==> config.mk <==
export PLATFORM = asap7
export DESIGN_NAME = alu_seq_param
export DESIGN_NICKNAME = d
export VERILOG_FILES = /design/src/rtl/alu_pkg.sv /design/src/rtl/seq_muldiv_core.sv /design/src/rtl/alu_seq_param.sv
export SDC_FILE = /design/constraint.sdc
export NUM_CORES = 1
export LEC_CHECK = 0
export BUFFER_PORTS_ARGS = -buffer_cell BUFx2_ASAP7_75t_R
export CORE_ASPECT_RATIO = 0.7
export CORE_UTILIZATION = 43
export CORNER = BC
export DETAILED_ROUTE_END_ITERATION = 8
export SLEW_MARGIN = 40
export SYNTH_ARGS = -nofsm -noshare
export SYNTH_HDL_FRONTEND = slang
export SYNTH_SLANG_ARGS = --single-unit
==> constraint.sdc <==
# times in ps, capacitances in fF
create_clock -name clk -period 475 [get_ports clk]
set_input_delay 23.75 -clock clk [delete_from_list [all_inputs] [get_ports clk]]
set_output_delay 23.75 -clock clk [all_outputs]
set_load 2 [all_outputs]
==> src/rtl/alu_pkg.sv <==
// Shared definitions for the sequential ALU: operation codes, FSM states
// and the iteration-counter width helper.
package alu_pkg;

  localparam logic [1:0] OP_ADD = 2'b00;
  localparam logic [1:0] OP_SUB = 2'b01;
  localparam logic [1:0] OP_MUL = 2'b10;
  localparam logic [1:0] OP_DIV = 2'b11;

  typedef enum logic [1:0] {
    IDLE = 2'd0,
    RUN  = 2'd1,
    FIN  = 2'd2
  } state_t;

  // Counter must be able to hold WIDTH itself.
  function automatic int cnt_w(input int width);
    return $clog2(width + 1);
  endfunction

endpackage

==> src/rtl/seq_muldiv_core.sv <==
// Iterative magnitude multiplier / restoring divider, one step per cycle.
// hi/lo hold {product_hi, product_lo} for mul and {remainder, quotient} for div.
module seq_muldiv_core
  import alu_pkg::*;
#(
  parameter int WIDTH = 8
) (
  input  logic             clk,
  input  logic             rst,
  input  logic             load,
  input  logic             run,
  input  logic             is_div,
  input  logic [WIDTH-1:0] mag_a,
  input  logic [WIDTH-1:0] mag_b,
  output logic             last,
  output logic [WIDTH-1:0] hi,
  output logic [WIDTH-1:0] lo
);

  localparam int CNT_W = cnt_w(WIDTH);

  logic [CNT_W-1:0] cnt_reg;
  logic [WIDTH-1:0] hi_reg, lo_reg, b_reg;
  logic [WIDTH-1:0] hi_next, lo_next;
  logic [WIDTH:0]   mul_sum, div_sh, div_diff;

  always_comb begin
    mul_sum  = {1'b0, hi_reg} + (lo_reg[0] ? {1'b0, b_reg} : '0);
    div_sh   = {hi_reg, lo_reg[WIDTH-1]};
    div_diff = div_sh - {1'b0, b_reg};
    hi_next  = mul_sum[WIDTH:1];
    lo_next  = {mul_sum[0], lo_reg[WIDTH-1:1]};
    if (is_div) begin
      // Partial remainder stays below the divisor, so the difference fits WIDTH bits.
      if (div_sh >= {1'b0, b_reg}) begin
        hi_next = div_diff[WIDTH-1:0];
        lo_next = {lo_reg[WIDTH-2:0], 1'b1};
      end else begin
        hi_next = div_sh[WIDTH-1:0];
        lo_next = {lo_reg[WIDTH-2:0], 1'b0};
      end
    end
  end

  always_ff @(posedge clk or negedge rst) begin
    if (!rst) begin
      cnt_reg <= '0;
      hi_reg  <= '0;
      lo_reg  <= '0;
      b_reg   <= '0;
    end else if (load) begin
      cnt_reg <= CNT_W'(WIDTH);
      hi_reg  <= '0;
      lo_reg  <= mag_a;
      b_reg   <= mag_b;
    end else if (run) begin
      cnt_reg <= cnt_reg - CNT_W'(1);
      hi_reg  <= hi_next;
      lo_reg  <= lo_next;
    end
  end

  assign last = (cnt_reg == CNT_W'(1));
  assign hi   = hi_reg;
  assign lo   = lo_reg;

endmodule

==> src/rtl/alu_seq_param.sv <==
// Parametrised sequential ALU with start/busy/done handshake. Add/sub finish
// in one cycle; mul/div iterate WIDTH steps in seq_muldiv_core on magnitudes.
module alu_seq_param
  import alu_pkg::*;
#(
  parameter int WIDTH = 8
) (
  input  logic               clk,
  input  logic               rst,
  input  logic               start,
  input  logic [1:0]         select,
  input  logic               signed_mode,
  input  logic [WIDTH-1:0]   A,
  input  logic [WIDTH-1:0]   B,
  output logic               busy,
  output logic               done,
  output logic [2*WIDTH-1:0] result,
  output logic               overflow,
  output logic               negative,
  output logic               zero,
  output logic               carry_out,
  output logic               divisionBy0
);

  localparam logic [WIDTH-1:0] S_MIN = {1'b1, {(WIDTH-1){1'b0}}};

  state_t state_reg, state_next;

  logic [1:0]         op_reg;
  logic               sm_reg, dbz_reg;
  logic [WIDTH-1:0]   a_reg, b_reg;
  logic               accept;
  logic [WIDTH-1:0]   mag_a, mag_b, core_hi, core_lo;
  logic               core_last;

  logic               done_reg, ovf_reg, neg_reg, zero_reg, carry_reg, dbz_out_reg;
  logic [2*WIDTH-1:0] result_reg;

  logic [2*WIDTH-1:0] res_next, prod_mag, prod_s;
  logic               ovf_next, neg_next, zero_next, carry_next, dbz_next;
  logic [WIDTH:0]     as_full;
  logic [WIDTH-1:0]   addend, quo_s, rem_s;
  logic [WIDTH:0]     prod_top;
  logic               a_neg, b_neg, is_sub, sign_ovf;

  assign accept = (state_reg == IDLE) && start;
  assign mag_a  = (signed_mode && A[WIDTH-1]) ? ('0 - A) : A;
  assign mag_b  = (signed_mode && B[WIDTH-1]) ? ('0 - B) : B;

  seq_muldiv_core #(.WIDTH(WIDTH)) u_core (
    .clk    (clk),
    .rst    (rst),
    .load   (accept),
    .run    (state_reg == RUN),
    .is_div (op_reg == OP_DIV),
    .mag_a  (mag_a),
    .mag_b  (mag_b),
    .last   (core_last),
    .hi     (core_hi),
    .lo     (core_lo)
  );

  always_ff @(posedge clk or negedge rst) begin
    if (!rst) state_reg <= IDLE;
    else      state_reg <= state_next;
  end

  always_comb begin
    state_next = state_reg;
    case (state_reg)
      IDLE: if (start) begin
        if (select == OP_MUL || (select == OP_DIV && B != '0)) state_next = RUN;
        else                                                     state_next = FIN;
      end
      RUN:     if (core_last) state_next = FIN;
      FIN:     state_next = IDLE;
      default: state_next = IDLE;
    endcase
  end

  always_comb begin
    busy = (state_reg != IDLE);
  end

  always_ff @(posedge clk or negedge rst) begin
    if (!rst) begin
      op_reg  <= OP_ADD;
      sm_reg  <= 1'b0;
      dbz_reg <= 1'b0;
      a_reg   <= '0;
      b_reg   <= '0;
    end else if (accept) begin
      op_reg  <= select;
      sm_reg  <= signed_mode;
      dbz_reg <= (select == OP_DIV) && (B == '0);
      a_reg   <= A;
      b_reg   <= B;
    end
  end

  // Result and flags from the latched operands and the core's magnitudes.
  always_comb begin
    a_neg      = sm_reg & a_reg[WIDTH-1];
    b_neg      = sm_reg & b_reg[WIDTH-1];
    is_sub     = (op_reg == OP_SUB);
    addend     = is_sub ? ~b_reg : b_reg;
    as_full    = {1'b0, a_reg} + {1'b0, addend} + {{WIDTH{1'b0}}, is_sub};
    sign_ovf   = (a_reg[WIDTH-1] == addend[WIDTH-1]) && (as_full[WIDTH-1] != a_reg[WIDTH-1]);
    prod_mag   = {core_hi, core_lo};
    prod_s     = (a_neg ^ b_neg) ? ('0 - prod_mag) : prod_mag;
    prod_top   = prod_s[2*WIDTH-1:WIDTH-1];
    quo_s      = (a_neg ^ b_neg) ? ('0 - core_lo) : core_lo;
    rem_s      = a_neg ? ('0 - core_hi) : core_hi;
    res_next   = '0;
    ovf_next   = 1'b0;
    neg_next   = 1'b0;
    zero_next  = 1'b0;
    carry_next = 1'b0;
    dbz_next   = 1'b0;
    case (op_reg)
      OP_ADD, OP_SUB: begin
        res_next   = {{WIDTH{1'b0}}, as_full[WIDTH-1:0]};
        carry_next = as_full[WIDTH];
        ovf_next   = sm_reg ? sign_ovf : (is_sub ? ~as_full[WIDTH] : as_full[WIDTH]);
        neg_next   = sm_reg ? as_full[WIDTH-1] : (is_sub & ~as_full[WIDTH]);
        zero_next  = (as_full[WIDTH-1:0] == '0);
      end
      OP_MUL: begin
        res_next  = prod_s;
        ovf_next  = sm_reg ? ~((&prod_top) | ~(|prod_top)) : (|prod_mag[2*WIDTH-1:WIDTH]);
        neg_next  = sm_reg & prod_s[2*WIDTH-1];
        zero_next = (prod_s == '0);
      end
      default: begin
        if (dbz_reg) begin
          res_next = {{WIDTH{1'b1}}, a_reg};
          dbz_next = 1'b1;
          neg_next = sm_reg;
        end else begin
          // MIN / -1: magnitude quotient 2^(WIDTH-1) already reads as MIN.
          res_next  = {quo_s, rem_s};
          ovf_next  = sm_reg && (a_reg == S_MIN) && (&b_reg);
          neg_next  = sm_reg & quo_s[WIDTH-1];
          zero_next = (quo_s == '0);
        end
      end
    endcase
  end

  always_ff @(posedge clk or negedge rst) begin
    if (!rst) begin
      done_reg    <= 1'b0;
      result_reg  <= '0;
      ovf_reg     <= 1'b0;
      neg_reg     <= 1'b0;
      zero_reg    <= 1'b0;
      carry_reg   <= 1'b0;
      dbz_out_reg <= 1'b0;
    end else begin
      done_reg <= (state_reg == FIN);
      if (state_reg == FIN) begin
        result_reg  <= res_next;
        ovf_reg     <= ovf_next;
        neg_reg     <= neg_next;
        zero_reg    <= zero_next;
        carry_reg   <= carry_next;
        dbz_out_reg <= dbz_next;
      end
    end
  end

  assign done        = done_reg;
  assign result      = result_reg;
  assign overflow    = ovf_reg;
  assign negative    = neg_reg;
  assign zero        = zero_reg;
  assign carry_out   = carry_reg;
  assign divisionBy0 = dbz_out_reg;

endmodule

==> asap7_excerpts/config.mk <==
# Excerpt of asap7/config.mk
# The design's config.mk overrides what is set with ?=.
export DONT_USE_CELLS          = *x1p*_ASAP7* *xp*_ASAP7*
export DONT_USE_CELLS          += SDF* ICG*
export MIN_ROUTING_LAYER       ?= M2
export MIN_CLK_ROUTING_LAYER   ?= M4
export MAX_ROUTING_LAYER       ?= M7
==> asap7_excerpts/tech.lef <==
# Excerpt of asap7/lef/asap7_tech_1x_201209.lef
LAYER M2
  TYPE ROUTING ;
  DIRECTION HORIZONTAL ;
  WIDTH 0.018 ;
  PITCH 0.045 0.036 ;
END M2
LAYER M3
  TYPE ROUTING ;
  DIRECTION VERTICAL ;
  PITCH 0.036 ;
  WIDTH 0.018 ;
END M3
LAYER M4
  TYPE ROUTING ;
  DIRECTION HORIZONTAL ;
  PITCH 0.048 ;
  WIDTH 0.024 ;
END M4
LAYER M5
  TYPE ROUTING ;
  DIRECTION VERTICAL ;
  PITCH 0.048 ;
  WIDTH 0.024 ;
END M5
LAYER M6
  TYPE ROUTING ;
  DIRECTION HORIZONTAL ;
  PITCH 0.064 ;
  WIDTH 0.032 ;
END M6
LAYER M7
  TYPE ROUTING ;
  DIRECTION VERTICAL ;
  PITCH 0.064 ;
  WIDTH 0.032 ;
  TYPE ROUTING ;
  DIRECTION VERTICAL ;
END M7
# Excerpt of asap7/lef/asap7sc7p5t_28_R_1x_220121a.lef
SITE asap7sc7p5t
  CLASS CORE ;
  SIZE 0.054 BY 0.270 ;
END asap7sc7p5t
==> asap7_excerpts/setRC.tcl <==
# Excerpt of asap7/setRC.tcl
# kohm/um and fF/um, for estimates until the routed wires are extracted.
set_layer_rc -layer M2 -resistance 4.62311E-02 -capacitance 1.84542E-01
set_layer_rc -layer M3 -resistance 3.63251E-02 -capacitance 1.53955E-01
set_layer_rc -layer M4 -resistance 2.03083E-02 -capacitance 1.89434E-01
set_layer_rc -layer M5 -resistance 1.93005E-02 -capacitance 1.71593E-01
set_layer_rc -layer M6 -resistance 1.18619E-02 -capacitance 1.76146E-01
set_layer_rc -layer M7 -resistance 1.25311E-02 -capacitance 1.47030E-01
set_wire_rc -signal -resistance 3.23151E-02 -capacitance 1.73323E-01
set_wire_rc -clock -resistance 5.13971E-02 -capacitance 1.44549E-01
==> asap7_excerpts/cells.lib <==
/* Parts of the Liberty data used for synthesis and timing (excerpt, values as in the source).
   Cells: for some kinds of gate, the type with the most instances after synthesis of the first run.
   Some cells of the worst setup path after layout of the first run are included. Some of that
   path's arcs have their delay table, with only the index points near the path's slews and loads.
   Of an arc's conditions, only those that set its delay on the path are kept. The other tables are
   samples, cut to their first index points. Units and nominal conditions, the same in each file,
   are given once. Other cells, attributes and tables are omitted. */
/* asap7/lib/NLDM/asap7sc7p5t_AO_RVT_FF_nldm_211120.lib.gz */
library (asap7sc7p5t_AO_RVT_FF_nldm_211120) {
  delay_model : table_lookup;
  capacitive_load_unit (1,ff);
  leakage_power_unit : "1pW";
  time_unit : "1ps";
  voltage_unit : "1V";
  nom_temperature : 0;
  nom_voltage : 0.77;
  operating_conditions (PVT_0P77V_0C) {
    process : 1;
    temperature : 0;
    voltage : 0.77;
  }
  lu_table_template (delay_template_7x7_x1) {
    variable_1 : input_net_transition;
    variable_2 : total_output_net_capacitance;
  }
  cell (AO21x1_ASAP7_75t_R) {
    area : 0.08748;
    leakage_power () {
      value : 82.0151;
    }
    pin (Y) {
      direction : output;
      function : "(A1 * A2) + (B)";
      timing () {
        related_pin : "A2";
        timing_sense : positive_unate;
        timing_type : combinational;
        cell_fall (delay_template_7x7_x1) {
          index_1 ("5, 10, 20");
          index_2 ("0.72, 1.44, 2.88, 5.76");
          values ( \
            "13.5205, 15.6911, 19.4653, 26.3651", \
            "14.8948, 17.0571, 20.8193, 27.7271", \
            "17.4909, 19.6835, 23.4778, 30.3877" \
          );
        }
      }
    }
    pin (A1) {
      direction : input;
      capacitance : 0.620008;
    }
    pin (A2) {
      direction : input;
      capacitance : 0.634173;
    }
    pin (B) {
      direction : input;
      capacitance : 0.634463;
    }
  }
}
/* asap7/lib/NLDM/asap7sc7p5t_INVBUF_RVT_FF_nldm_220122.lib.gz */
library (asap7sc7p5t_INVBUF_RVT_FF_nldm_211120) {
  lu_table_template (delay_template_7x7_x1) {
    variable_1 : input_net_transition;
    variable_2 : total_output_net_capacitance;
  }
  cell (INVx1_ASAP7_75t_R) {
    area : 0.04374;
    leakage_power () {
      value : 32.6162;
    }
    pin (Y) {
      direction : output;
      function : "!A";
    }
    pin (A) {
      direction : input;
      capacitance : 0.683716;
    }
  }
  cell (INVx3_ASAP7_75t_R) {
    area : 0.0729;
    pin (Y) {
      direction : output;
      function : "!A";
      timing () {
        related_pin : "A";
        timing_sense : negative_unate;
        timing_type : combinational;
        cell_rise (delay_template_7x7_x1) {
          index_1 ("20, 40, 80");
          index_2 ("5.76, 11.52, 23.04");
          values ( \
            "13.0249, 18.538, 28.7518", \
            "17.4437, 24.6843, 35.7871", \
            "23.4641, 32.9358, 47.7739" \
          );
        }
      }
    }
    pin (A) {
      direction : input;
      capacitance : 1.95945;
    }
  }
}
/* asap7/lib/NLDM/asap7sc7p5t_SIMPLE_RVT_FF_nldm_211120.lib.gz */
library (asap7sc7p5t_SIMPLE_RVT_FF_nldm_250407) {
  lu_table_template (delay_template_7x7) {
    variable_1 : input_net_transition;
    variable_2 : total_output_net_capacitance;
  }
  power_lut_template (power_template_7x7) {
    variable_1 : input_transition_time;
    variable_2 : total_output_net_capacitance;
  }
  cell (FAx1_ASAP7_75t_R) {
    area : 0.20412;
    pin (CON) {
      direction : output;
      function : "(!A * !B) + (!A * !CI) + (!B * !CI)";
      timing () {
        related_pin : "CI";
        timing_sense : negative_unate;
        timing_type : combinational;
        when : "(!A * B)";
        cell_rise (delay_template_7x7) {
          index_1 ("5, 10");
          index_2 ("1.44, 2.88");
          values ( \
            "17.357, 24.9282", \
            "18.8075, 26.4331" \
          );
        }
      }
    }
    pin (SN) {
      direction : output;
      function : "(A * B * !CI) + (A * !B * CI) + (!A * B * CI) + (!A * !B * !CI)";
    }
    pin (A) {
      direction : input;
      capacitance : 2.04328;
    }
    pin (B) {
      direction : input;
      capacitance : 2.24198;
    }
    pin (CI) {
      direction : input;
      capacitance : 1.65129;
    }
  }
  cell (NAND3x1_ASAP7_75t_R) {
    area : 0.16038;
    pin (Y) {
      direction : output;
      function : "(!A) + (!B) + (!C)";
      timing () {
        related_pin : "C";
        timing_sense : negative_unate;
        timing_type : combinational;
        cell_rise (delay_template_7x7) {
          index_1 ("20, 40");
          index_2 ("0.72, 1.44");
          values ( \
            "15.8824, 17.9823", \
            "21.3146, 23.981" \
          );
        }
      }
    }
    pin (A) {
      direction : input;
      capacitance : 1.42068;
    }
    pin (B) {
      direction : input;
      capacitance : 1.38196;
    }
    pin (C) {
      direction : input;
      capacitance : 1.33341;
    }
  }
  cell (OR3x1_ASAP7_75t_R) {
    area : 0.08748;
    pin (Y) {
      direction : output;
      function : "(A) + (B) + (C)";
      timing () {
        related_pin : "B";
        timing_sense : positive_unate;
        timing_type : combinational;
        cell_fall (delay_template_7x7) {
          index_1 ("20, 40");
          index_2 ("2.88, 5.76, 11.52");
          values ( \
            "29.2927, 36.6892, 50.3726", \
            "33.0291, 40.5594, 54.3197" \
          );
        }
      }
    }
    pin (A) {
      direction : input;
      capacitance : 0.653695;
    }
    pin (B) {
      direction : input;
      capacitance : 0.613187;
    }
    pin (C) {
      direction : input;
      capacitance : 0.646268;
    }
  }
  cell (XNOR2x2_ASAP7_75t_R) {
    area : 0.16038;
    cell_leakage_power : 154.365;
    leakage_power () {
      value : 154.365;
    }
    pin (Y) {
      direction : output;
      function : "(A * B) + (!A * !B)";
      internal_power () {
        related_pin : "B";
        rise_power (power_template_7x7) {
          index_1 ("5, 10, 20");
          index_2 ("1.44, 2.88");
          values ( \
            "1.28126, 1.30148", \
            "1.26902, 1.28803", \
            "1.2616, 1.28099" \
          );
        }
      }
    }
    pin (A) {
      direction : input;
      capacitance : 1.08224;
    }
    pin (B) {
      direction : input;
      capacitance : 1.01434;
    }
  }
}
/* asap7/lib/NLDM/asap7sc7p5t_SEQ_RVT_FF_nldm_220123.lib */
library (asap7sc7p5t_SEQ_RVT_FF_nldm_220123) {
  power_lut_template (passive_power_template_7x1) {
    variable_1 : input_transition_time;
  }
  cell (DFFASRHQNx1_ASAP7_75t_R) {
    area : 0.37908;
    leakage_power () {
      value : 190.671;
    }
    pin (QN) {
      direction : output;
      function : "IQN";
    }
    pin (CLK) {
      direction : input;
      capacitance : 0.503152;
      internal_power () {
        when : "(!D * !RESETN * !SETN * !QN)";
        rise_power (passive_power_template_7x1) {
          index_1 ("5, 10, 20");
          values ( \
            "0.3345, 0.32966, 0.324972" \
          );
        }
      }
    }
    pin (D) {
      direction : input;
      capacitance : 0.623429;
    }
    pin (RESETN) {
      direction : input;
      capacitance : 0.802909;
    }
    pin (SETN) {
      direction : input;
      capacitance : 1.16446;
    }
    ff (IQN,IQNN) {
      clear : "!SETN";
      clocked_on : "CLK";
      next_state : "!D";
      preset : "!RESETN";
    }
  }
}
# [The excerpt's cells in the synthesized netlist of the first run]
[synth_cell_usage] cell="INVx1" n=73 total_area_um2=3.193
[synth_cell_usage] cell="DFFASRHQNx1" n=71 total_area_um2=26.915
[synth_cell_usage] cell="AO21x1" n=66 total_area_um2=5.774
[synth_cell_usage] cell="XNOR2x2" n=48 total_area_um2=7.698
[synth_cell_usage] cell="OR3x1" n=38 total_area_um2=3.324
[synth_cell_usage] cell="FAx1" n=6 total_area_um2=1.225
[synth_cell_usage] cell="INVx3" n=2 total_area_um2=0.146
[synth_cell_usage] cell="NAND3x1" n=1 total_area_um2=0.160
[synth_cell_usage] cell="types not in the excerpt (40)" n=419 total_area_um2=45.315
[synth_cell_usage] cell="all cells" n=724 total_area_um2=93.749

# [Cell delays on the worst setup path of the routed design of the first run]
# With extracted wires. A load is pins plus wire; the timer also models wire resistance, so a delay can differ from the table's value at that load.
[layout_path_start] kind="reg-to-reg" launch_clock_arrival_ps=47.6
[layout_path_arcs] cell="DFFASRHQNx1" pins="CLK to QN" edges="rise to fall" wire_delay_in_ps=0.0 input_slew_ps=17.6 load_cap_fF=2.75 arc_delay_ps=49.7 t_out_ps=97.3
[layout_path_arcs] cell="INVx3" pins="A to Y" edges="fall to rise" wire_delay_in_ps=0.2 input_slew_ps=26.5 load_cap_fF=8.89 arc_delay_ps=17.5 t_out_ps=115.1
[layout_path_arcs] cell="AND2x4" pins="B to Y" edges="rise to rise" wire_delay_in_ps=0.5 input_slew_ps=24.5 load_cap_fF=10.42 arc_delay_ps=23.9 t_out_ps=139.4
[layout_path_arcs] cell="INVx1" pins="A to Y" edges="rise to fall" wire_delay_in_ps=1.7 input_slew_ps=21.9 load_cap_fF=3.35 arc_delay_ps=15.7 t_out_ps=156.9
[layout_path_arcs] cell="OA21x2" pins="A2 to Y" edges="fall to fall" wire_delay_in_ps=0.2 input_slew_ps=21.5 load_cap_fF=1.70 arc_delay_ps=22.0 t_out_ps=179.1
[layout_path_arcs] cell="FAx1" pins="CI to CON" edges="fall to rise" wire_delay_in_ps=0.1 input_slew_ps=9.6 load_cap_fF=1.79 arc_delay_ps=20.5 t_out_ps=199.7
[layout_path_arcs] cell="INVx1" pins="A to Y" edges="rise to fall" wire_delay_in_ps=0.1 input_slew_ps=41.1 load_cap_fF=2.29 arc_delay_ps=16.4 t_out_ps=216.2
[layout_path_arcs] cell="OA21x2" pins="A2 to Y" edges="fall to fall" wire_delay_in_ps=0.2 input_slew_ps=21.1 load_cap_fF=0.65 arc_delay_ps=20.2 t_out_ps=236.5
[layout_path_arcs] cell="OA33x2" pins="B2 to Y" edges="fall to fall" wire_delay_in_ps=0.0 input_slew_ps=7.1 load_cap_fF=2.12 arc_delay_ps=27.6 t_out_ps=264.2
[layout_path_arcs] cell="AO21x1" pins="A2 to Y" edges="fall to fall" wire_delay_in_ps=0.2 input_slew_ps=14.8 load_cap_fF=2.29 arc_delay_ps=20.5 t_out_ps=284.9
[layout_path_arcs] cell="NAND2x1" pins="B to Y" edges="fall to rise" wire_delay_in_ps=0.1 input_slew_ps=16.0 load_cap_fF=3.31 arc_delay_ps=16.9 t_out_ps=301.9
[layout_path_arcs] cell="AOI211x1" pins="A2 to Y" edges="rise to fall" wire_delay_in_ps=0.2 input_slew_ps=39.1 load_cap_fF=0.67 arc_delay_ps=19.9 t_out_ps=322.1
[layout_path_arcs] cell="OR3x1" pins="B to Y" edges="fall to fall" wire_delay_in_ps=0.0 input_slew_ps=22.4 load_cap_fF=3.85 arc_delay_ps=32.1 t_out_ps=354.2
[layout_path_arcs] cell="NAND3x1" pins="C to Y" edges="fall to rise" wire_delay_in_ps=0.4 input_slew_ps=24.8 load_cap_fF=1.28 arc_delay_ps=18.9 t_out_ps=373.5
[layout_path_arcs] cell="AO31x2" pins="A1 to Y" edges="rise to rise" wire_delay_in_ps=0.1 input_slew_ps=26.0 load_cap_fF=0.70 arc_delay_ps=19.0 t_out_ps=392.6
[layout_capture] arrival_time_ps=392.6 required_time_ps=511.3 setup_slack_ps=118.7

==> results of run 1 <==
kinds of logic (layout without fill, tap and decap cells):
group / Yosys count / after routing
buffers and inverters: 130 / 157
flip-flops: 71 / 71
AO/OA/AOI/OAI: 227 / 227
other: 1 / 71
AND/OR/NAND/NOR: 213 / 213
XOR/XNOR: 69 / 69
adder cells (fa/ha/maj): 13 / 13
worst paths after layout:
| path | startpoint | depth (start not counted) | slack, ps | end |
|---|---|---|---|---|
| min reg2reg | result[14]$_DFFE_PN0P_ | 1 | 39 | result[14]$_DFFE_PN0P_ |
| min in group clk | B[6] | 3 | 2 | b_reg[6]$_DFFE_PN0P_ |
| max | op_reg[0]$_DFFE_PN0P_ | 14 | 119 | overflow$_DFFE_PN0P_ |
| max in group asynchronous | rst | 3 | 426 | result[3]$_DFFE_PN0P_ |
| min | rst | 3 | 2 | u_core.b_reg[5]$_DFFE_PN0P_ |
| max reg2reg | op_reg[0]$_DFFE_PN0P_ | 14 | 119 | overflow$_DFFE_PN0P_ |
worst reg2reg max path, delay by kind of cell (launching register included):
kind            cells  stage delay, ps
compound gates      6             130
simple gates        4              93
buf+inv             3              52
flops               1              50
fa+ha+maj           1              21
synthesized netlist by cell type (10+ instances only):
cell,n
AND2x2,43
OR3x1,38
DFFASRHQNx1,71
AO21x1,66
NAND2x1,31
XOR2x2,17
OAI21x1,15
NOR2x1,24
OA211x2,23
AO32x1,16
INVx1,73
XNOR2x2,48
AOI21x1,16
AND4x1,10
OR2x2,20
OA21x2,42
BUFx2,41
AND3x1,30
AO221x1,16
power by group:
group | total, W | leakage, nW | internal, W | switching (W)
clock | 0.000162 | 1.33 | 0.0000698 | 0.0000926
sequential | 0.000561 | 8.24 | 0.000374 | 0.000187
combinational | 0.00160 | 47.2 | 0.000837 | 0.000766
total | 0.00233 | 56.8 | 0.00128 | 0.00105
repair_timing:
action,4_1_cts,5_1_grt
endpoints found under the hold margin,35,4
hold buffers,9,4
setup buffers,0,0
metal layers:
metal	wire, um	vias to the layer above	part of all wire	track usage
M7	0	-	0	0
M6	0	0	0	0
M5	20	0	0.0089	0.01280
M4	252	22	0.11	0.03023
M3	961	494	0.43	0.1657
M2	1006	4027	0.45	0.2695
M1	-	2630	-	-
per-stage QoR:
| stage | total power [W] | setup slack (ps) |
|---|---|---|
| floorplan | 0.001982 | 104.4 |
| global route | 0.002407 | 102.8 |
| detailed placement | 0.002155 | 122.2 |
| finish | 0.002326 | 118.7 |
| global placement | 0.002145 | 126.0 |
| CTS | 0.002316 | 120.7 |
final cells by class:
cell class	instances	area (um2)	share of cell area
clock buffer	11	1.225	0.01202
clock inverter	5	0.6853	0.006723
inverter	78	3.514	0.03447
multi-input combinational	522	59.18	0.5806
sequential	71	26.91	0.2641
tap	90	2.624	0.02575
tie	71	3.106	0.03047
timing repair buffer	63	4.680	0.04592
==> impl_metrics.ini, run 1 <==
[timing]
slew-limit-headroom = 0.5412
final-setup-viol-count = 0
drv_slew = 0
min_period_ps = 356.3
fin_crit_sh = 0.7502
fmax_ghz = 2.806
final_hold_viol_count = 0
hold_ws_ps = 1.545
rsz0062_at_grt = no
finalClockSkew_ps = 3.882
tns_ps = 0
tightest_slew_ps = 146.8

[floorplanning]
die_h_um = 14.35
design.die.area_um2 = 282.0
io_pins = 45
core_um2 = 213.9
start_util = 0.4383
rows = 45
die_w_um = 19.65

[pwr]
peakVddDrop_mv = 4.315
p_leak_nw = 56.77
power_density_nw_per_um2 = 22820

[global_route]
grt_util_all_layers = 0.09739
grt_max_degree = 48
grt_pass1_vias = 6355
grt_pass1_wl_um = 3507
grt_overflow = 0

[layout]
diodes = 0
fin_area_um2 = 101.9
drive_gt1_frac = 0.3691
final_common_cell = INVx1
finalNetCount = 844
fin_cells = 911
largest_register_ffs = 16
fin_util = 0.4766
layout_common_cells = INVx1 (73), DFFASRHQNx1 (71), TIEHIx1 (71)
fillers = 1136
area_growth_pct = 8.725

[synthesis]
yosysUniqueCellTypes = 48
yosysWarningCount = 1
syn_area_per_cell_um2 = 0.1295
syn_area_um2 = 93.75
synth_comb_area_leader = compound AO/OA/AOI/OAI gates
synthTopCellsByArea = DFFASRHQNx1 (29%), XNOR2x2 (8.2%), AO21x1 (6.2%), OA21x2 (4.6%), AND2x2 (4.0%)
synthArstFlopShare = 1.000
synth_top_area_frac = 0.2871
synthFlopType = DFFASRHQNx1
synth_compound_area_frac = 0.2820
synthXorXnorAreaFrac = 0.1187
synthSimpleGateAreaFrac = 0.2078
ys_ff_latch = 71
yosys.area_share.adder = 0.02286
yosysTopAreaCell = DFFASRHQNx1
ys_seq_area_frac = 0.2871
syn-instance-count = 724

[routing]
finalWirelength_um = 2240
firstDrtPassIters = 4
drcViolationCount = 0
vias = 7173
drtIter0Drc = 223
ant_nets = 0
via_per_inst = 7.874
wl_per_cell_um = 2.459

[critical_path]
cp_num_buf_inv = 3
cp_cell_sequence = INVx3 -> AND2x4 -> INVx1 -> OA21x2 -> FAx1 -> INVx1 -> OA21x2 -> OA33x2 -> AO21x1 -> NAND2x1 -> AOI211x1 -> OR3x1 -> NAND3x1 -> AO31x2
crit_slowest_cell = DFFASRHQNx1
arrival_ps = 393
crit_type = register to register
slowest_delay_ps = 50
critPathRequiredTime_ps = 511
cp_max_fo = 10
endpoint_kind = register
critPathLaunchType = register
critPathTopFamily = compound AO/OA/AOI/OAI gates

[job]
cap_violations = 0

[place]
dp_hpwl_um = 1748
io_buffers = 44
placed_area_um2 = 99.07
dp_cells = 882
gp_congestion = 0.5969

[clock_tree]
clock-sinks = 71
cts_tree = built
clockRootBuffer = BUFx4
numCtsBuffers = 9
ctsLongestPathBuffers = 2
cts_max_level = 3
worstSkewPairLatency_ps = 50
clk_pin_slew_ps = 21
cts_resized = 0

[run_status]
status = finished, final reports clean

[min_path]
hold_class = input pin to asynchronous set/reset pin
Note: power is estimated with default switching activity, not from simulation.
==> run 2, diff against run 1 <==
==> constraint.sdc (replaced) <==
# times in ps, capacitances in fF
create_clock -name clk -period 290 [get_ports clk]
set_input_delay 14.5 -clock clk [delete_from_list [all_inputs] [get_ports clk]]
set_output_delay 14.5 -clock clk [all_outputs]
set_load 2 [all_outputs]
==> impl_metrics.ini, run 2 (synthesized netlist as in run 1, its figures left out) <==
[run_status]
status = finished with violations
violations = setup timing

[global_route]
grt_overflow = 0
grt_pass1_vias = 6687
grt_pass1_wl_um = 3617
grt_util_all_layers = 0.1014
grt_max_degree = 72

[critical_path]
critPathLaunchType = register
arrival_ps = 368
cp_max_fo = 3
crit_type = register to register
crit_slowest_cell = DFFASRHQNx1
critPathTopFamily = compound AO/OA/AOI/OAI gates
endpoint_kind = register
critPathRequiredTime_ps = 335
slowest_delay_ps = 45
worst_path_most_repeated_cell = OA21x2
cp_cell_sequence = OR3x1 -> MAJx2 -> OA22x2 -> OA22x2 -> OA21x2 -> OA21x2 -> OA21x2 -> FAx1 -> FAx1 -> XNOR2x2 -> XNOR2x2 -> AO32x1 -> AO21x1
cp_num_buf_inv = 0

[place]
dp_hpwl_um = 1820
gp_congestion = 0.6058
dp_cells = 940
placed_area_um2 = 104.3
io_buffers = 44

[layout]
final_common_cell = BUFx2
fin_cells = 987
fin_area_um2 = 108.7
layout_common_cells = BUFx2 (74), INVx1 (72), DFFASRHQNx1 (71), TIEHIx1 (71), AO21x1 (66)
largest_register_ffs = 16
diodes = 0
finalNetCount = 920
area_growth_pct = 15.89
drive_gt1_frac = 0.4247

[floorplanning]
rows = 45
die_h_um = 14.35
die_w_um = 19.65
design.die.area_um2 = 282.0
io_pins = 45
start_util = 0.4383
core_um2 = 213.9

[timing]
slew-limit-headroom = 0.5180
tightest_slew_ps = 154.2
final_hold_viol_count = 0
fmax_ghz = 3.093
final-setup-viol-count = 8
setup_ws_ps = -33.36
fin_crit_sh = 1.115
min_period_ps = 323.4
drv_slew = 0
rsz0062_at_grt = yes
finalClockSkew_ps = 3.666

[routing]
vias = 7556
firstDrtPassIters = 4
wl_per_cell_um = 2.365
drcViolationCount = 0
ant_nets = 0
drtIter0Drc = 199
via_per_inst = 7.656
finalWirelength_um = 2334

[clock_tree]
numCtsBuffers = 9
clk_pin_slew_ps = 20
clock-sinks = 71
cts_tree = built
ctsLongestPathBuffers = 2
clockRootBuffer = BUFx4
worstSkewPairLatency_ps = 50
cts_max_level = 3

[job]
cap_violations = 0

[pwr]
peakVddDrop_mv = 8.078
p_leak_nw = 62.71
power_density_nw_per_um2 = 37390

[min_path]
hold_class = input pin to register
==> run 2: cell count changes in the layout (fill, tap and decap cells not counted), sizes merged <==
cell,previous run,this run
BUF,74,150
==> run 2: tightest hold or removal path, stage by stage <==
cell	delay, ps
BUFx2	11
BUFx2	13
AND2x2	15
AO21x1	13
==> run 2: timing repair <==
action,4_1_cts,5_1_grt
gates resized for setup,2,4
endpoints found under the hold margin,104,8
hold buffers,28,2
cloned,0,0
setup endpoints to repair,9,13
pin swaps,6,3
setup buffers,0,1
==> run 2: layout make-up <==
type	count	area, um2
Tap cell	90	2.624
Clock buffer	11	1.327
Fill cell	1155	105.2
Inverter	78	3.616
Sequential cell	71	26.91
Clock inverter	5	0.6707
Tie cell	71	3.106
Timing Repair Buffer	139	11.20
Multi-Input combinational cell	522	59.19
==> run 2: routing by layer <==
metal / up-vias / wire length [um] / GRT usage
M5: 0 / 23 / 0.01294
M7: - / 0 / 0
M3: 571 / 1017 / 0.1797
M2: 4178 / 998 / 0.2715
M1: 2782 / - / -
M6: 0 / 0 / 0
M4: 25 / 294 / 0.03258
==> run 2: power breakdown <==
part           leakage (nW)  switching [W]  total [W]  internal, W
Sequential             8.24       0.000181   0.000793     0.000612
Combinational          53.0        0.00144    0.00299      0.00155
Clock                  1.42       0.000152   0.000277     0.000125
Total                  62.7        0.00177    0.00406      0.00229
==> run 2: path summary, 6_finish.rpt <==
kind,start,endpoint,slack [ps],cells past startpoint
setup reg to reg,u_core.hi[0]$_DFFE_PN0P_,u_core.hi[6]$_DFFE_PN0P_,-33,13
setup / recovery,u_core.hi[0]$_DFFE_PN0P_,u_core.hi[6]$_DFFE_PN0P_,-33,13
max in group asynchronous,rst,result[5]$_DFFE_PN0P_,229,5
hold / removal,select[0],op_reg[0]$_DFFE_PN0P_,4,4
hold reg to reg,carry_out$_DFFE_PN0P_,carry_out$_DFFE_PN0P_,39,1
min in group asynchronous,rst,u_core.cnt_reg[2]$_DFFE_PN0P_,8,5
==> run 2: per-stage QoR <==
stage               setup slack, ps  total power [W]  TNS, ps    util  hold slack [ps]
floorplan                    -67.52         0.003257   -319.8       -           -2.404
global placement             -30.02         0.003727   -147.5  0.4875            33.51
detailed placement           -34.65         0.003758   -182.8  0.4875            34.30
CTS                          -30.38         0.004042   -162.2  0.5066           0.1125
global route                 -39.20         0.004204   -240.7  0.5080            2.176
finish                       -33.36         0.004063   -183.2  0.5080            3.973
==> run 3, diff against run 2 <==
--- a/config.mk
+++ b/config.mk
@@ -10,6 +10,7 @@
 export CORE_UTILIZATION = 43
 export CORNER = BC
 export DETAILED_ROUTE_END_ITERATION = 8
+export PLACE_DENSITY = 0.62
 export SLEW_MARGIN = 40
 export SYNTH_ARGS = -nofsm -noshare
 export SYNTH_HDL_FRONTEND = slang
==> impl_metrics.ini, run 3 (synthesized netlist as in run 1, its figures left out) <==
[pwr]
seqPwrFrac = 0.189
comb_power_share = 0.737
internal_power_w = 0.002388
p_sw_w = 0.001807
power_frac_clock = 0.073
power_density_nw_per_um2 = 38280
peakVddDrop_mv = 7.850
p_sw_frac = 0.4308
p_leak_nw = 63.82

[job]
cap_violations = 0

[timing]
finalClockSkew_ps = 3.716
final_hold_viol_count = 0
tightest_slew_ps = 114.0
hold_ws_ps = 2.032
tns_ps = -230.7
setup_ws_ps = -36.15
min_period_ps = 326.1
final-setup-viol-count = 8
fin_crit_sh = 1.125
rsz0062_at_grt = yes
slew-limit-headroom = 0.6437
drv_slew = 0
fmax_ghz = 3.066

[layout]
drive_gt1_frac = 0.4311
multi_input_area_um2 = 59.19
diodes = 0
fin_util = 0.5123
area_growth_pct = 16.89
largest_register_ffs = 16
fillers = 1139
fin_area_um2 = 109.6
layout_common_cells = BUFx2 (74), BUFx3 (74), INVx1 (72)
fin_cells = 997
ff_latch_area_um2 = 26.91
finalNetCount = 930

[floorplanning]
die_h_um = 14.35
io_pins = 45
design.die.area_um2 = 282.0
die_w_um = 19.65
start_util = 0.4383
core_um2 = 213.9
rows = 45

[global_route]
grt_max_degree = 48
grt_overflow = 0
grt_util_all_layers = 0.1089
grt_pass1_vias = 6775
grt_pass1_wl_um = 3808

[critical_path]
r2r_slack_ps = -36
crit_type = register to register
crit_slowest_cell = DFFASRHQNx1
critPathRequiredTime_ps = 327
cp_max_fo = 4
cp_cell_sequence = INVx6 -> AND2x4 -> XOR2x2 -> FAx1 -> INVx1 -> OA21x2 -> OA33x2 -> AO21x1 -> NAND2x1 -> BUFx3 -> AOI21x1 -> XNOR2x2 -> OR5x1 -> AOI22x1
arrival_ps = 363
r2r-start = op_reg[0]$_DFFE_PN0P_
r2r.worst_path.cells = 14
critPathLaunchType = register
endpoint_kind = register
slowest_delay_ps = 56
r2r-end = zero$_DFFE_PN0P_

[clock_tree]
clk_pin_slew_ps = 17
cts_tree = built
clockRootBuffer = BUFx4
numCtsBuffers = 9
cts_max_level = 3
clock-sinks = 71
ctsLongestPathBuffers = 2
worstSkewPairLatency_ps = 49

[routing]
finalWirelength_um = 2561
drtIter0Drc = 269
firstDrtPassIters = 4
ant_nets = 0
drcViolationCount = 0
via_per_inst = 7.883
vias = 7859
wl_per_cell_um = 2.569

[min_path]
hold_class = input pin to register
whs_endpoint = u_core.lo[3]$_DFFE_PN0P_
hold_depth = 4
worstHoldStart = A[3]

[run_status]
status = finished with violations
violations = setup timing

[place]
io_buffers = 44
placed_area_um2 = 104.8
gp_congestion = 0.6091
dp_cells = 946
dp_hpwl_um = 1931
run 3: changes by cell type in the layout (fill, tap and decap cells not counted), sizes merged:
| cell | before | now |
|---|---|---|
| BUF | 150 | 164 |
| CKINVDC | 1 | 0 |
| INV | 82 | 79 |
run 3: routing by layer:
layer	routed length, um	part of all wire	up-vias	track usage
M6	0	0	0	0
M1	-	-	2801	-
M5	28	0.011	0	0.01541
M7	0	0	-	0
M4	323	0.13	33	0.02926
M2	1099	0.43	4425	0.3027
M3	1109	0.43	600	0.1873
run 3: through the flow:
stage,setup slack (ps),total power [W]
floorplan,-67.52,0.003257
global placement,-33.24,0.003791
detailed placement,-37.85,0.003814
CTS,-34.51,0.004161
global route,-42.57,0.004321
finish,-36.15,0.004195
run 3: timing repair:
action | CTS | global route
endpoints found under the hold margin | 54 | 1
pin swaps | 5 | 4
gates resized for setup | 2 | 3
setup buffers | 3 | 3
setup endpoints to repair | 9 | 14
hold buffers | 28 | 1
cloned | 0 | 0
run 3: how the worst max path moves through the flow:
stage,start,cells after the start,end
after floorplan,u_core.hi[0]$_DFFE_PN0P_,15,u_core.hi[6]$_DFFE_PN0P_
after global placement,op_reg[0]$_DFFE_PN0P_,14,overflow$_DFFE_PN0P_
after CTS,b_reg[0]$_DFFE_PN0P_,13,u_core.hi[6]$_DFFE_PN0P_
final,op_reg[0]$_DFFE_PN0P_,14,zero$_DFFE_PN0P_
after global routing,u_core.hi[0]$_DFFE_PN0P_,13,u_core.hi[6]$_DFFE_PN0P_
after detailed placement,op_reg[0]$_DFFE_PN0P_,14,overflow$_DFFE_PN0P_
run 3: layout make-up:
type,instances,area share
multi-input combinational,522,0.5402
sequential,71,0.2456
clock buffer,15,0.01809
inverter,78,0.03286
clock inverter,1,0.0006652
timing repair buffer,149,0.1103
tie,71,0.02834
tap,90,0.02395
run 3: power by group through the flow:
stage               sequential [W]  combinational [W]  clock (W)
detailed placement        0.000796            0.00302          0
finish                    0.000795            0.00309   0.000307
CTS                       0.000790            0.00306   0.000311
global route              0.000803            0.00320   0.000323
floorplan                 0.000758            0.00250          0
global placement          0.000795            0.00300          0
run 3: worst max-delay path: cells and delay by family (launching register included):
kind / cells / cell delay, ps
flops: 1 / 56
buf+inv: 3 / 42
compound gates: 5 / 85
fa+ha+maj: 1 / 21
simple gates: 3 / 65
xor+xnor: 2 / 43
